[config.mk]
export PLATFORM = asap7
export DESIGN_NAME = snake_dir_ctrl
export DESIGN_NICKNAME = d
export VERILOG_FILES = /design/src/rtl/snake_dir_ctrl.sv
export SDC_FILE = /design/constraint.sdc
export NUM_CORES = 1
export LEC_CHECK = 0
export BUFFER_PORTS_ARGS = -buffer_cell BUFx2_ASAP7_75t_R
export CELL_PAD_IN_SITES_DETAIL_PLACEMENT = 0
export CELL_PAD_IN_SITES_GLOBAL_PLACEMENT = 1
export CORE_ASPECT_RATIO = 0.9
export CORE_MARGIN = 0.5
export CORE_UTILIZATION = 25
export CORNER = BC
export CTS_CLUSTER_SIZE = 20
export DETAILED_ROUTE_END_ITERATION = 10
export PLACE_DENSITY = 0.49
export SLEW_MARGIN = 20
export SYNTH_ARGS = -nofsm -noshare
export SYNTH_HDL_FRONTEND = slang
export SYNTH_SLANG_ARGS = --single-unit
[constraint.sdc]
# times in ps, capacitances in fF
create_clock -name CLK -period 290 [get_ports CLK]
set_clock_uncertainty 10 [all_clocks]
set_input_delay 58 -clock CLK [delete_from_list [all_inputs] [get_ports CLK]]
set_output_delay 58 -clock CLK [all_outputs]
set_load 1 [all_outputs]
[src/rtl/snake_dir_ctrl.sv]
// snake_dir_ctrl
//   Turns PS/2 set-2 scancode bytes into snake steering. E0/F0 prefixes are
//   tracked by a small FSM. Arrow-key makes become turns that wait in a
//   2-entry queue, and the game engine drains one entry per move_tick.
//   The block also owns the pause flag (space make toggles it). If a prefix
//   byte is not followed by another byte in time, the FSM drops the sequence
//   and returns to IDLE.
//
// Optional feature (compile-time macro WASD_KEYS_EN):
//   When defined, the non-extended makes W/D/S/A (1D/23/1B/1C) seen in IDLE
//   steer up/right/down/left under the same acceptance rules as arrow keys.
//
// Ports
//   CLK         in   1  system clock, rising edge
//   RST         in   1  asynchronous active-high reset
//   keycode     in   8  scancode byte, valid while key_strobe=1
//   key_strobe  in   1  one-cycle pulse per received byte
//   move_tick   in   1  one-cycle pulse per snake step, pops one queued turn
//   dir         out  2  current direction: 00 up, 01 right, 10 down, 11 left
//   dir_change  out  1  one-cycle pulse when dir is loaded from the queue
//   pause       out  1  pause flag
//   q_count     out  2  number of queued turns (0..2)
//   turn_drop   out  1  one-cycle pulse when a decoded turn is rejected
//   seq_err     out  1  one-cycle pulse when a prefix sequence times out
//
// state     | meaning
// ----------+-------------------------------------------------------
// S_IDLE    | waiting for a fresh scancode
// S_EXT     | E0 seen, next byte is an extended make or F0
// S_BRK     | F0 seen, next byte is a break code and is discarded
// S_EXT_BRK | E0 F0 seen, next byte is an extended break and is discarded

module snake_dir_ctrl #(
    parameter int TIMEOUT_CYC = 100000,
    parameter int CNT_W       = 17
) (
    input  logic       CLK,
    input  logic       RST,
    input  logic [7:0] keycode,
    input  logic       key_strobe,
    input  logic       move_tick,
    output logic [1:0] dir,
    output logic       dir_change,
    output logic       pause,
    output logic [1:0] q_count,
    output logic       turn_drop,
    output logic       seq_err
);

    localparam logic [7:0] KC_EXT   = 8'hE0;
    localparam logic [7:0] KC_BRK   = 8'hF0;
    localparam logic [7:0] KC_SPACE = 8'h29;
    localparam logic [7:0] KC_UP    = 8'h75;
    localparam logic [7:0] KC_RIGHT = 8'h74;
    localparam logic [7:0] KC_DOWN  = 8'h72;
    localparam logic [7:0] KC_LEFT  = 8'h6B;
`ifdef WASD_KEYS_EN
    localparam logic [7:0] KC_W     = 8'h1D;
    localparam logic [7:0] KC_D     = 8'h23;
    localparam logic [7:0] KC_S     = 8'h1B;
    localparam logic [7:0] KC_A     = 8'h1C;
`endif

    localparam logic [1:0] DIR_UP    = 2'b00;
    localparam logic [1:0] DIR_RIGHT = 2'b01;
    localparam logic [1:0] DIR_DOWN  = 2'b10;
    localparam logic [1:0] DIR_LEFT  = 2'b11;

    localparam logic [CNT_W-1:0] TMO_LAST = CNT_W'(TIMEOUT_CYC - 1);

    typedef enum logic [1:0] {
        S_IDLE    = 2'd0,
        S_EXT     = 2'd1,
        S_BRK     = 2'd2,
        S_EXT_BRK = 2'd3
    } state_t;

    state_t           state, state_nxt;
    logic [CNT_W-1:0] tmo_cnt, tmo_cnt_nxt;
    logic             tmo_hit;

    logic             turn_vld;
    logic [1:0]       turn_dir;
    logic             pause_tgl;

    // q_head is the next turn to be applied, q_tail is only meaningful when
    // two turns are queued.
    logic [1:0]       q_head, q_tail;
    logic [1:0]       q_head_nxt, q_tail_nxt, q_count_nxt;

    logic             do_pop, do_push, reject;
    logic [1:0]       cnt_pp, dir_pp, head_pp, ref_dir;

    // A strobe in the terminal cycle is a valid follower, so it beats the
    // timeout.
    assign tmo_hit = (state != S_IDLE) && !key_strobe && (tmo_cnt == TMO_LAST);

    always_ff @(posedge CLK or posedge RST) begin
        if (RST) begin
            state   <= S_IDLE;
            tmo_cnt <= '0;
        end else begin
            state   <= state_nxt;
            tmo_cnt <= tmo_cnt_nxt;
        end
    end

    always_comb begin
        state_nxt = state;
        turn_vld  = 1'b0;
        turn_dir  = DIR_UP;
        pause_tgl = 1'b0;

        if (tmo_hit) begin
            state_nxt = S_IDLE;
        end else if (key_strobe) begin
            case (state)
                S_IDLE: begin
                    case (keycode)
                        KC_EXT:   state_nxt = S_EXT;
                        KC_BRK:   state_nxt = S_BRK;
                        KC_SPACE: pause_tgl = 1'b1;
`ifdef WASD_KEYS_EN
                        KC_W: begin turn_vld = 1'b1; turn_dir = DIR_UP;    end
                        KC_D: begin turn_vld = 1'b1; turn_dir = DIR_RIGHT; end
                        KC_S: begin turn_vld = 1'b1; turn_dir = DIR_DOWN;  end
                        KC_A: begin turn_vld = 1'b1; turn_dir = DIR_LEFT;  end
`endif
                        default: ;
                    endcase
                end
                S_EXT: begin
                    state_nxt = S_IDLE;
                    case (keycode)
                        KC_BRK:   state_nxt = S_EXT_BRK;
                        KC_EXT:   state_nxt = S_EXT;
                        KC_UP:    begin turn_vld = 1'b1; turn_dir = DIR_UP;    end
                        KC_RIGHT: begin turn_vld = 1'b1; turn_dir = DIR_RIGHT; end
                        KC_DOWN:  begin turn_vld = 1'b1; turn_dir = DIR_DOWN;  end
                        KC_LEFT:  begin turn_vld = 1'b1; turn_dir = DIR_LEFT;  end
                        default: ;
                    endcase
                end
                S_BRK:     state_nxt = S_IDLE;
                S_EXT_BRK: state_nxt = S_IDLE;
                default:   state_nxt = S_IDLE;
            endcase
        end
    end

    always_comb begin
        if (key_strobe || (state == S_IDLE) || tmo_hit) begin
            tmo_cnt_nxt = '0;
        end else begin
            tmo_cnt_nxt = tmo_cnt + 1'b1;
        end
    end

    // Pop is applied first. The push is then judged against the queue as it
    // looks after the pop, so a full queue that is popped in the same cycle
    // still accepts the turn.
    always_comb begin
        do_pop  = move_tick && (q_count != 2'd0) && !pause;
        cnt_pp  = do_pop ? (q_count - 2'd1) : q_count;
        dir_pp  = do_pop ? q_head : dir;
        head_pp = do_pop ? q_tail : q_head;

        case (cnt_pp)
            2'd0:    ref_dir = dir_pp;
            2'd1:    ref_dir = head_pp;
            default: ref_dir = q_tail;
        endcase

        reject  = (turn_dir == ref_dir) ||
                  (turn_dir == (ref_dir ^ 2'b10)) ||
                  (cnt_pp == 2'd2);
        do_push = turn_vld && !reject;

        q_head_nxt  = head_pp;
        q_tail_nxt  = q_tail;
        q_count_nxt = cnt_pp;
        if (do_push) begin
            if (cnt_pp == 2'd0) begin
                q_head_nxt = turn_dir;
            end else begin
                q_tail_nxt = turn_dir;
            end
            q_count_nxt = cnt_pp + 2'd1;
        end
    end

    always_ff @(posedge CLK or posedge RST) begin
        if (RST) begin
            dir        <= DIR_RIGHT;
            dir_change <= 1'b0;
            pause      <= 1'b0;
            q_count    <= 2'd0;
            q_head     <= DIR_UP;
            q_tail     <= DIR_UP;
            turn_drop  <= 1'b0;
            seq_err    <= 1'b0;
        end else begin
            dir        <= dir_pp;
            dir_change <= do_pop;
            pause      <= pause ^ pause_tgl;
            q_count    <= q_count_nxt;
            q_head     <= q_head_nxt;
            q_tail     <= q_tail_nxt;
            turn_drop  <= turn_vld && reject;
            seq_err    <= tmo_hit;
        end
    end

endmodule

[Yosys cells after proc, flatten, opt, wreduce, memory -nomap -nowiden]
Index checks and enable logic that the tools add are counted.
Storage, ports and cells
  register bits: 31
  bits in latches: 0
  RAM bits: 0
  bits in read-only memories: 0
  input port bits: 12
  output and inout port bits: 8
  logic and storage cells: 79
  memories kept: 0
Operators by class
  add/subtract/negate cells: 3
  multipliers: 0
  divide/modulo/power cells: 0
  magnitude comparators: 0
  equal/unequal tests: 16
  shift-type cells: 0
  multiplexer cells: 25
  bitwise operators: 3
  reduce and logical (&&, ||, !) cells: 22
Operators with widths (number)
  $eq 8x7->1 const B: 4
  $mux 2: 11
  $add 17x1->17 const B: 1
  $eq 17x17->1 const B: 1
  $mux 17: 1
  $eq 8x8->1 const B: 2
  $pmux 2 s2: 3
  $pmux 2 s3: 2
  $eq 8x6->1 const B: 1
  $mux 1: 8
  $eq 2x2->1 const B: 3
  $logic_and 1x1->1: 6
  $reduce_bool 2->1: 3
  $eq 2x1->1 const B: 2
  $eq 2x2->1: 2
  $logic_not 2->1: 2
  $logic_or 1x1->1: 4
  $ne 4x2->1 const B: 1
  $reduce_and 2->1: 2
  $reduce_or 4->1: 1
  $logic_not 1->1: 3
  $add 2x1->2 const B: 1
  $not 1->1: 2
  $reduce_or 2->1: 1
  2 further kinds: 2

[Longest topological paths before layout]
Gate-level depths: netlist (run 1).
  depth after elaboration: 13
  gate-level depth with buffers: 8
  gate-level depth less buffers: 6

[Worst setup path before layout (run 1)]
No wires, ideal clock.
  kind: reg2reg
  start: register tmo_cnt[0]
  end: register tmo_cnt[16]
  library setup time: 14.5 ps
  arrival: 228.8 ps
  data required time: 265.5 ps
  slack: 36.7 ps
  cell stages (with the launch flop): 8
  path buffers: 1
  clock period less this slack: 253.3 ps
  cells stage by stage: DFFASRHQNx1 -> OR5x1 -> BUFx6f -> OR4x1 -> OR3x2 -> OR3x1 -> XOR2x2 -> AND2x4
Between the ends
  longest elaborated chain between the ends: 4
  elaborated cells between the ends (all ways): 5
  those cells by class: add/sub: 1; eq/ne: 1; mux: 1; reduce/logical: 2
Ends and longest elaborated chain
  start: declaration: RTL line 79  | logic [CNT_W-1:0] tmo_cnt, tmo_cnt_nxt;
  start signal: assignment: RTL line 104  | tmo_cnt <= tmo_cnt_nxt;
  parallel branches: the longest is 3 deep, another holds $add 17x1->17
  $mux 17 (*): RTL line 152  | if (key_strobe || (state == S_IDLE) || tmo_hit) begin
  via tmo_cnt_nxt[16]: RTL line 79
Mark *: on every way through the listed nets, which the timed path passes.
A chain may end at the register's enable or synchronous reset.

[Worst setup path in the final report (run 1)]
  start: register tmo_cnt[5]
  end: register tmo_cnt[16]
Same word-level chain as after synthesis.

==> impl_results.md, run 1 <==
* Outcome: complete, no violations
* Crit path capture type: flip-flop
* Compound-Gate Fraction of Synth Area at 0.1253
* Worst-path clk slew at 21 ps
* Ant diodes at 0
* HP Class: primary input to asynchronous set/reset pin
* Gr usage total at 0.04953
* Area fraction in and, or, nand and nor cells after synthesis at 0.3038
* Yosys top cell area share at 0.4611
* Critical Path AT at 265 ps
* Largest net degree at the start of global routing at 28
* Crit path kind: flip-flop to flip-flop
* P_leak at 14.42 nW
* DIE HEIGHT at 10.58 um
* Final critical-path share of the clock period at 0.8664
* Final #Nets at 244
* Row count at 35
* Setup TNS at 0 ps
* PortBufs at 19
* Residual DRC at 0
* Total power per unit cell area at 12280 mW/mm^2
* # setup viols final at 0
* Chip Width at 11.64 um
* Final std cells w/o fill at 302
* Req. time, crit path at 304 ps
* Hold_buf cts at 0
* CP Max Fanout at 5
* CTS buffer count at 5
* Fmax at 3980 MHz
* Area growth, synth to finish at 20.48%
* M4 wire length at 21 um
* Cts repair resizes at 0
* Synthesized flop and latch total at 31
* Syn_area_per_cell at 0.1424 sq um
* Die area at 123.1 sq um
* Synthesized instance count at 179
* H-tree depth at 2
* Wirelength per Cell at 1.533 um
* Dpl cells at 295
* Antenna-violating nets left at 0
* Total number of vias at 1744
* Final WL at 463 um
* Slew of the pin with the lowest slew margin at 63.72 ps
* Pwr Total at 0.3771 mW
* Sequential cell area fraction in the yosys report at 0.4611
* Yosys Warn Count at 1
* Gpl congestion at 0.5185
* Distinct cell type count after synthesis at 29
* Final hold viol count at 0
* Initial Util at 0.2548
* Post-layout minimum cycle time at 251.3 ps
* Mapped cell area at 25.49 sq um
* Worst VDD drop at 4.226 mV
* TritonCTS clock tree: done
* RSZ-0062 raised after global routing: false
* Switch Pwr at 0.1343 mW
* Placed wire-length estimate at 346.6 um
* Clk buf depth at 2
* Clock insertion delay at the later pin of the skew report at 37 ps
* Post-synthesis adder-cell area fraction at 0
* XOR/XNOR Fraction of Synth Area at 0.05034
* Max-Cap Viols at 0
* Core Box Area at 100.0 sq um
* GRT overflow at 0
* Internal Power at 0.2428 mW
* First-pass GRT wire length at 783 um
* Critical Path Source Type: flip-flop
* Buffers inserted during post-CTS setup optimization at 0
* Boundary Pins at 20
* Worst slew margin at 0.8009
* Power share of the sequential group at 0.369
* DR iter-0 viols at 28
* Synth top area cells: DFFASRHQNx1, AND3x1, AND4x1, NAND2x1, INVx1
* Root Driver: BUFx2
* Via density at 5.775
* M3 routed WL at 209 um
* Dominant cell type by area after synthesis: DFFASRHQNx1
* Switching portion of total power at 0.3562
* Number of global-route vias before repair at 1639
* Pre-antenna DRT Iters at 2
* Wl on M2 at 222 um
* Share of layout cells above drive strength 1 at 0.2672
* Commonest cells after routing, fill and taps aside: DFFASRHQNx1, TIEHIx1, BUFx2
* Combinational fraction of design power at 0.323
* Clk sinks at 31
* Filler instances at 502
* Largest family of logic cells by synthesized area: simple AND/OR/NAND/NOR gates
* Clock Power Share at 0.308
* Final Max Tran Viols at 0
## Yosys cell counts
| master | count |
|---|---|
| AOI21x1 | 3 |
| BUFx3 | 2 |
| BUFx6f | 1 |
| OR4x1 | 4 |
| INVx1 | 23 |
| TIEHIx1 | 1 |
| AO33x2 | 1 |
| DFFASRHQNx1 | 31 |
| OA21x2 | 6 |
| XNOR2x2 | 4 |
| OAI21x1 | 7 |
| AND5x1 | 4 |
| AND3x1 | 19 |
| AO21x1 | 9 |
| OR5x1 | 1 |
| NOR2x2 | 1 |
| AND4x1 | 12 |
| BUFx2 | 2 |
| AND2x2 | 7 |
| AND2x4 | 1 |
| AO22x1 | 1 |
| XOR2x2 | 4 |
| OR2x2 | 6 |
| NAND2x1 | 13 |
| OA211x2 | 3 |
| OR3x1 | 7 |
| OR3x2 | 1 |
| NAND3x1 | 2 |
| NOR2x1 | 3 |
## power groups by stage
stage / logic (mW) / clock network [mW] / registers, mW
final: 0.122 / 0.116 / 0.139
after global routing: 0.130 / 0.123 / 0.140
after CTS: 0.123 / 0.119 / 0.139
after detailed placement: 0.123 / 0 / 0.143
after global placement: 0.124 / 0 / 0.143
after floorplan: 0.102 / 0 / 0.140
## critical path: stages (launching register included)
cell and delay (ps):
DFFASRHQNx1 58, OR3x1 34, OR4x1 38, OR3x2 32, OR3x1 26, XOR2x2 26, AND2x4 13
## sequential cells by signal, summed over array words and instances (netlist names)
register / count
tmo_cnt: 17
dir: 2
q_count: 2
q_head: 2
q_tail: 2
state: 2
dir_change: 1
pause: 1
seq_err: 1
turn_drop: 1
## worst paths after layout
kind                                to  cells after the start  slack (ps)        from
setup reg to reg           tmo_cnt[16]                      6          39  tmo_cnt[5]
setup / recovery           tmo_cnt[16]                      6          39  tmo_cnt[5]
max in group asynchronous   tmo_cnt[8]                      3         205         RST
min in group CLK             q_tail[1]                      1          29   q_tail[1]
hold / removal               q_head[0]                      2          11         RST
hold reg to reg              q_tail[1]                      1          29   q_tail[1]
## per-stage QoR
stage	utilization	hold WS, ps	area [sq um]	worst slack [ps]
final	0.3070	11.17	30.71	38.74
after floorplan	-	27.62	26.80	36.70
after global routing	0.3070	10.45	30.71	32.84
after CTS	0.3070	10.70	30.71	37.85
after detailed placement	0.2993	30.27	29.93	37.65
after global placement	0.2993	29.52	29.93	38.93
## kinds of logic (layout without fill, tap and decap cells)
group | after synthesis | count (layout)
simple gates | 81 | 81
flops | 31 | 31
compound gates | 30 | 30
buf+inv | 28 | 51
xor+xnor | 8 | 8
other cells | 1 | 31
## metal layers
metal | global-route usage | share of wire
M6 | 0 | 0
M2 | 0.1303 | 0.48
M4 | 0.01535 | 0.045
M5 | 0.01332 | 0.022
M7 | 0 | 0
M3 | 0.08487 | 0.45
## area by class of cell
class / count / area [sq um] / area share
clock buffer: 7 / 0.7727 / 0.02517
timing repair buffer: 21 / 1.560 / 0.05081
sequential: 31 / 11.75 / 0.3827
multi-input combinational: 119 / 12.22 / 0.3979
tap: 70 / 2.041 / 0.06648
tie: 31 / 1.356 / 0.04416
inverter: 23 / 1.006 / 0.03276
Note: power is estimated with default switching activity, not from simulation.
==> inputs of run 2 (changes only) <==
--- a/config.mk
+++ b/config.mk
@@ -14,7 +14,9 @@
 export CORNER = BC
 export CTS_CLUSTER_SIZE = 20
 export DETAILED_ROUTE_END_ITERATION = 10
+export MAX_ROUTING_LAYER = M5
 export PLACE_DENSITY = 0.49
+export SETUP_SLACK_MARGIN = 40.0
 export SLEW_MARGIN = 20
 export SYNTH_ARGS = -nofsm -noshare
 export SYNTH_HDL_FRONTEND = slang
==> impl_results.md, run 2 (synthesized netlist as in run 1, its figures left out) <==
* Origin of the worst setup path: tmo_cnt[2] (was tmo_cnt[5])
* CTS buffer count at 5 (unchanged)
* Via density at 5.782 (was 5.775)
* H-tree depth at 2 (unchanged)
* Filler instances at 509 (was 502)
* Number of global-route vias before repair at 1558 (was 1639)
* Pre-antenna DRT Iters at 2 (unchanged)
* Outcome: complete, no violations (unchanged)
* Crit path kind: flip-flop to flip-flop (unchanged)
* Combinational fraction of design power at 0.330 (was 0.323)
* GRT overflow at 0 (unchanged)
* Residual DRC at 0 (unchanged)
* Area growth, synth to finish at 23.45% (was 20.48%)
* Total number of vias at 1804 (was 1744)
* TritonCTS clock tree: done (unchanged)
* Critical Path Source Type: flip-flop (unchanged)
* DIE HEIGHT at 10.58 um (unchanged)
* Gpl congestion at 0.5551 (was 0.5185)
* Reg2reg setup slack at 46 ps (was 39 ps)
* Final Max Tran Viols at 0 (unchanged)
* Row count at 35 (unchanged)
* Clock Power Share at 0.296 (was 0.308)
* Finished Core Util at 0.3146 (was 0.3070)
* Ant diodes at 0 (unchanged)
* Wirelength per Cell at 1.474 um (was 1.533 um)
* Switch Pwr at 0.1343 mW (about the same)
* Final hold viol count at 0 (unchanged)
* M3 routed WL at 207 um (was 209 um)
* Worst VDD drop at 2.778 mV (was 4.226 mV)
* Total power per unit cell area at 11780 mW/mm^2 (was 12280 mW/mm^2)
* Critical R2R Capture: tmo_cnt[16] (unchanged)
* Wl on M2 at 220 um (was 222 um)
* Setup TNS at 0 ps (unchanged)
* Switching portion of total power at 0.3622 (was 0.3562)
* CP Max Fanout at 4 (was 5)
* Placed cell area at 29.93 sq um (unchanged)
* Design Area, Final at 31.46 sq um (was 30.71 sq um)
* Critical Path AT at 259 ps (was 265 ps)
* Final #Nets at 253 (was 244)
* Max FFs per register at 17 (unchanged)
* Placed wire-length estimate at 336.1 um (was 346.6 um)
* Top sig layer: M5 (unchanged)
* Boundary Pins at 20 (unchanged)
* Req. time, crit path at 305 ps (was 304 ps)
* RSZ-0062 raised after global routing: false (unchanged)
* Power share of the sequential group at 0.374 (was 0.369)
* Clk sinks at 31 (unchanged)
* Die area at 123.1 sq um (unchanged)
* Slew of the pin with the lowest slew margin at 78.81 ps (was 63.72 ps)
* Worst-path clk slew at 21 ps (about the same)
* PortBufs at 19 (unchanged)
* Critical R2R Launch: tmo_cnt[2] (was tmo_cnt[5])
* HP Class: primary input to asynchronous set/reset pin (unchanged)
* Root Driver: BUFx2 (unchanged)
* Final critical-path share of the clock period at 0.8410 (was 0.8664)
* Internal Power at 0.2364 mW (was 0.2428 mW)
* Crit path capture type: flip-flop (unchanged)
* Worst hold slack at 24.06 ps (was 11.17 ps)
* Worst slew margin at 0.7537 (was 0.8009)
* Gr usage total at 0.06299 (was 0.04953)
* Largest Register: tmo_cnt (unchanged)
* Cells on worst reg2reg path at 6 (unchanged)
* Post-layout minimum cycle time at 243.9 ps (was 251.3 ps)
* Clock insertion delay at the later pin of the skew report at 37 ps (about the same)
* Clk buf depth at 2 (unchanged)
* Chip Width at 11.64 um (unchanged)
* Pre-CTS setup slack at 37.34 ps (was 37.65 ps)
* Initial Util at 0.2548 (unchanged)
* CP Capture Point: tmo_cnt[16] (unchanged)
* First-pass GRT wire length at 760 um (was 783 um)
* M4 wire length at 22 um (was 21 um)
* # setup viols final at 0 (unchanged)
* Core Box Area at 100.0 sq um (unchanged)
* Max-Cap Viols at 0 (unchanged)
* Largest net degree at the start of global routing at 21 (was 28)
* P_leak at 15.74 nW (was 14.42 nW)
* Antenna-violating nets left at 0 (unchanged)
* Final WL at 460 um (was 463 um)
* Fmax at 4100 MHz (was 3980 MHz)
* Share of layout cells above drive strength 1 at 0.2975 (was 0.2672)
* DR iter-0 viols at 29 (was 28)
* Final setup margin at 46.10 ps (was 38.74 ps)
* Commonest cells after routing, fill and taps aside: DFFASRHQNx1, TIEHIx1, BUFx2 (unchanged)
* Hold_buf cts at 0 (unchanged)
-- run 2: cell count changes in the layout (fill, tap and decap cells not counted) --
cell	previous run	this run
BUFx3	2	11
BUFx2	24	26
BUFx8	1	0
-- run 2: layer usage --
| metal | global-route usage | vias to the layer above |
|---|---|---|
| M1 | - | 713 |
| M2 | 0.1237 | 1010 |
| M3 | 0.08487 | 68 |
| M4 | 0.01503 | 13 |
| M5 | 0.01537 | 0 |
| M6 | - | 0 |
| M7 | - | - |
-- run 2: what timing repair did --
item	CTS	global route
setup buffers	3	6
pin swaps	0	4
endpoints found under the setup margin	1	1
gates resized for setup	0	0
-- run 2: through the flow --
step,power [mW],instances
after floorplan,0.2429,209
after global placement,0.2670,295
after detailed placement,0.2651,295
after CTS,0.3764,306
after global routing,0.3869,312
final,0.3707,312
-- run 2: final cells by class --
cell class / instances / area (sq um) / area share
Clock buffer: 8 / 0.7436 / 0.02363
Tap cell: 70 / 2.041 / 0.06487
Tie cell: 31 / 1.356 / 0.04310
Timing Repair Buffer: 30 / 2.347 / 0.07461
Sequential cell: 31 / 11.75 / 0.3735
Inverter: 23 / 1.006 / 0.03197
Multi-Input combinational cell: 119 / 12.22 / 0.3883
-- run 2: worst min path at each step --
stage,slack (ps),cells past startpoint,startpoint,to
3_5_place_dp,29,1,q_tail[1],q_tail[1]
6_report,24,2,RST,dir[1]
2_1_floorplan,28,1,q_tail[1],q_tail[1]
3_3_place_gp,30,1,q_tail[1],q_tail[1]
5_1_grt,24,2,RST,dir[1]
4_1_cts,24,2,RST,dir[1]
-- run 2: power by group through the flow --
stage	combinational [mW]	clock (mW)	sequential [mW]
6_report	0.123	0.110	0.139
5_1_grt	0.128	0.118	0.140
4_1_cts	0.123	0.114	0.139
3_5_place_dp	0.122	0	0.143
3_3_place_gp	0.124	0	0.143
2_1_floorplan	0.102	0	0.140
-- run 2: critical path: stages, from the launching register on --
cell         delay, ps
DFFASRHQNx1         49
OR5x1               38
OR4x1               37
OR3x2               32
OR3x1               25
XOR2x2              27
AND2x4              13
==> inputs of run 3 (changes only) <==
--- a/config.mk
+++ b/config.mk
@@ -15,7 +15,7 @@
 export CTS_CLUSTER_SIZE = 20
 export DETAILED_ROUTE_END_ITERATION = 10
 export MAX_ROUTING_LAYER = M5
-export PLACE_DENSITY = 0.49
+export PLACE_DENSITY = 0.51
 export SETUP_SLACK_MARGIN = 40.0
 export SLEW_MARGIN = 20
 export SYNTH_ARGS = -nofsm -noshare
==> constraint.sdc (replaced) <==
# times in ps, capacitances in fF
create_clock -name CLK -period 210 [get_ports CLK]
set_clock_uncertainty 10 [all_clocks]
set_input_delay 42 -clock CLK [delete_from_list [all_inputs] [get_ports CLK]]
set_output_delay 42 -clock CLK [all_outputs]
set_load 1 [all_outputs]
==> impl_results.md, run 3 (synthesized netlist as in run 1, its figures left out) <==
* Gr usage total at 0.06581 (was 0.06299)
* # setup viols final at 6 (was 0)
* Core Box Area at 100.0 sq um (unchanged)
* CTS buffer count at 5 (unchanged)
* DIE HEIGHT at 10.58 um (unchanged)
* Share of layout cells above drive strength 1 at 0.4536 (was 0.2975)
* GRT overflow at 0 (unchanged)
* Via density at 5.440 (was 5.782)
* Largest Register: tmo_cnt (unchanged)
* HP Class: primary input to asynchronous set/reset pin (unchanged)
* Final WL at 490 um (was 460 um)
* Finished Core Util at 0.3752 (was 0.3146)
* Row count at 35 (unchanged)
* DR iter-0 viols at 19 (was 29)
* H-tree depth at 2 (unchanged)
* Critical Path AT at 240 ps (was 259 ps)
* Final critical-path share of the clock period at 1.063 (was 0.8410)
* Crit path kind: flip-flop to flip-flop (unchanged)
* Final #Nets at 302 (was 253)
* Final setup margin at -13.19 ps (was 46.10 ps)
* Max-Cap Viols at 0 (unchanged)
* Total power per unit cell area at 16140 mW/mm^2 (was 11780 mW/mm^2)
* TritonCTS clock tree: done (unchanged)
* Root Driver: BUFx2 (unchanged)
* Pre-CTS setup slack at -20.16 ps (was 37.34 ps)
* Initial Util at 0.2548 (unchanged)
* Outcome: complete, but fails checks (was complete, no violations)
* Wirelength per Cell at 1.357 um (was 1.474 um)
* Area growth, synth to finish at 47.25% (was 23.45%)
* PortBufs at 19 (unchanged)
* RSZ-0062 raised after global routing: true (was false)
* Placed wire-length estimate at 360.9 um (was 336.1 um)
* Residual DRC at 0 (unchanged)
* Req. time, crit path at 227 ps (was 305 ps)
* Max FFs per register at 17 (unchanged)
* Post-layout minimum cycle time at 223.2 ps (was 243.9 ps)
* CP Max Fanout at 2 (was 4)
* Placed cell area at 34.18 sq um (was 29.93 sq um)
* Clk buf depth at 2 (unchanged)
* Number of global-route vias before repair at 1811 (was 1558)
* Boundary Pins at 20 (unchanged)
* Clk sinks at 31 (unchanged)
* Final Max Tran Viols at 0 (unchanged)
* Clock insertion delay at the later pin of the skew report at 39 ps (was 37 ps)
* Total number of vias at 1964 (was 1804)
* Worst slew margin at 0.7615 (was 0.7537)
* Failing checks: negative setup slack
* Chip Width at 11.64 um (unchanged)
* Final hold viol count at 0 (unchanged)
* Die area at 123.1 sq um (unchanged)
* Commonest cells after routing, fill and taps aside: BUFx3, DFFASRHQNx1, TIEHIx1 (was DFFASRHQNx1, TIEHIx1, BUFx2)
* Slew of the pin with the lowest slew margin at 76.31 ps (was 78.81 ps)
* Critical Path Source Type: flip-flop (unchanged)
* Fmax at 4481 MHz (was 4100 MHz)
* P_leak at 23.84 nW (was 15.74 nW)
* Crit path capture type: flip-flop (unchanged)
* Commonest non-fill, non-tap cell in the layout: BUFx3
* Antenna-violating nets left at 0 (unchanged)
* First-pass GRT wire length at 807 um (was 760 um)
* Worst-path clk slew at 22 ps (was 21 ps)
* Worst VDD drop at 5.877 mV (was 2.778 mV)
* Largest net degree at the start of global routing at 32 (was 21)
* Ant diodes at 0 (unchanged)
* Design Area, Final at 37.53 sq um (was 31.46 sq um)
* Gpl congestion at 0.5173 (was 0.5551)
* Worst hold slack at 14.94 ps (was 24.06 ps)
* Pre-antenna DRT Iters at 2 (unchanged)
[run 3: changes by cell type in the layout (fill, tap and decap cells not counted), moves of 2 or more]
cell / delta
BUFx3: +38
BUFx6f: +12
BUFx2: -5
AND2x2: -4
AND2x4: +4
INVx1: -4
AO21x1: -3
AO21x2: +3
INVx3: +3
INVx2: +2
[run 3: per-stage QoR]
stage | setup TNS, ps | power [mW] | std cells
after global placement | -192.2 | 0.4005 | 336
after global routing | -76.74 | 0.6286 | 361
after floorplan | -77.91 | 0.3514 | 209
after detailed placement | -198.2 | 0.3991 | 336
final | -36.24 | 0.6058 | 361
after CTS | -21.51 | 0.6053 | 351
[run 3: worst max-delay path: stages, from the launching register on]
cell and delay, ps:
DFFASRHQNx1 46, OR5x1 38, OR4x1 30, OR3x2 27, OR3x1 23, XOR2x2 26, AND2x4 13
[run 3: area by class of cell]
cell class                      count  area [sq um]
Fill cell                         511         62.49
Multi-Input combinational cell    120         13.12
Sequential cell                    31         11.75
Timing Repair Buffer               78         7.319
Tap cell                           70         2.041
Tie cell                           31         1.356
Inverter                           23         1.094
Clock buffer                        7        0.7727
Clock inverter                      1       0.07290
[run 3: worst paths after layout]
kind	from	end	slack [ps]	depth (start not counted)
worst max-delay path	tmo_cnt[4]	tmo_cnt[16]	-13	6
worst min-delay path	RST	tmo_cnt[1]	15	3
worst max register to register	tmo_cnt[4]	tmo_cnt[16]	-13	6
worst min register to register	q_tail[1]	q_tail[1]	30	1
max in group asynchronous	RST	dir[0]	140	3
min in group CLK	keycode[4]	state[1]	18	3
[run 3: routing by layer]
metal | routed length, um | global-route usage | vias to the layer above
M3 | 229 | 0.09425 | 57
M7 | 0 | - | -
M2 | 229 | 0.1260 | 1086
M1 | - | - | 811
M6 | 0 | - | 0
M5 | 10 | 0.01401 | 0
M4 | 20 | 0.01405 | 10
[run 3: report_power, final]
part	switching, mW	internal (mW)	leakage, nW
clock network	0.0815	0.0879	0.647
logic	0.122	0.130	19.9
registers	0.0119	0.173	3.29
[run 3: repair_timing]
action,in CTS,in global routing
hold buffers,0,0
endpoints found under the setup margin,30,31
setup buffers,5,10
gates resized for setup,15,10
pin swaps,20,12
gates cloned,2,0
hold endpoints to repair,0,0
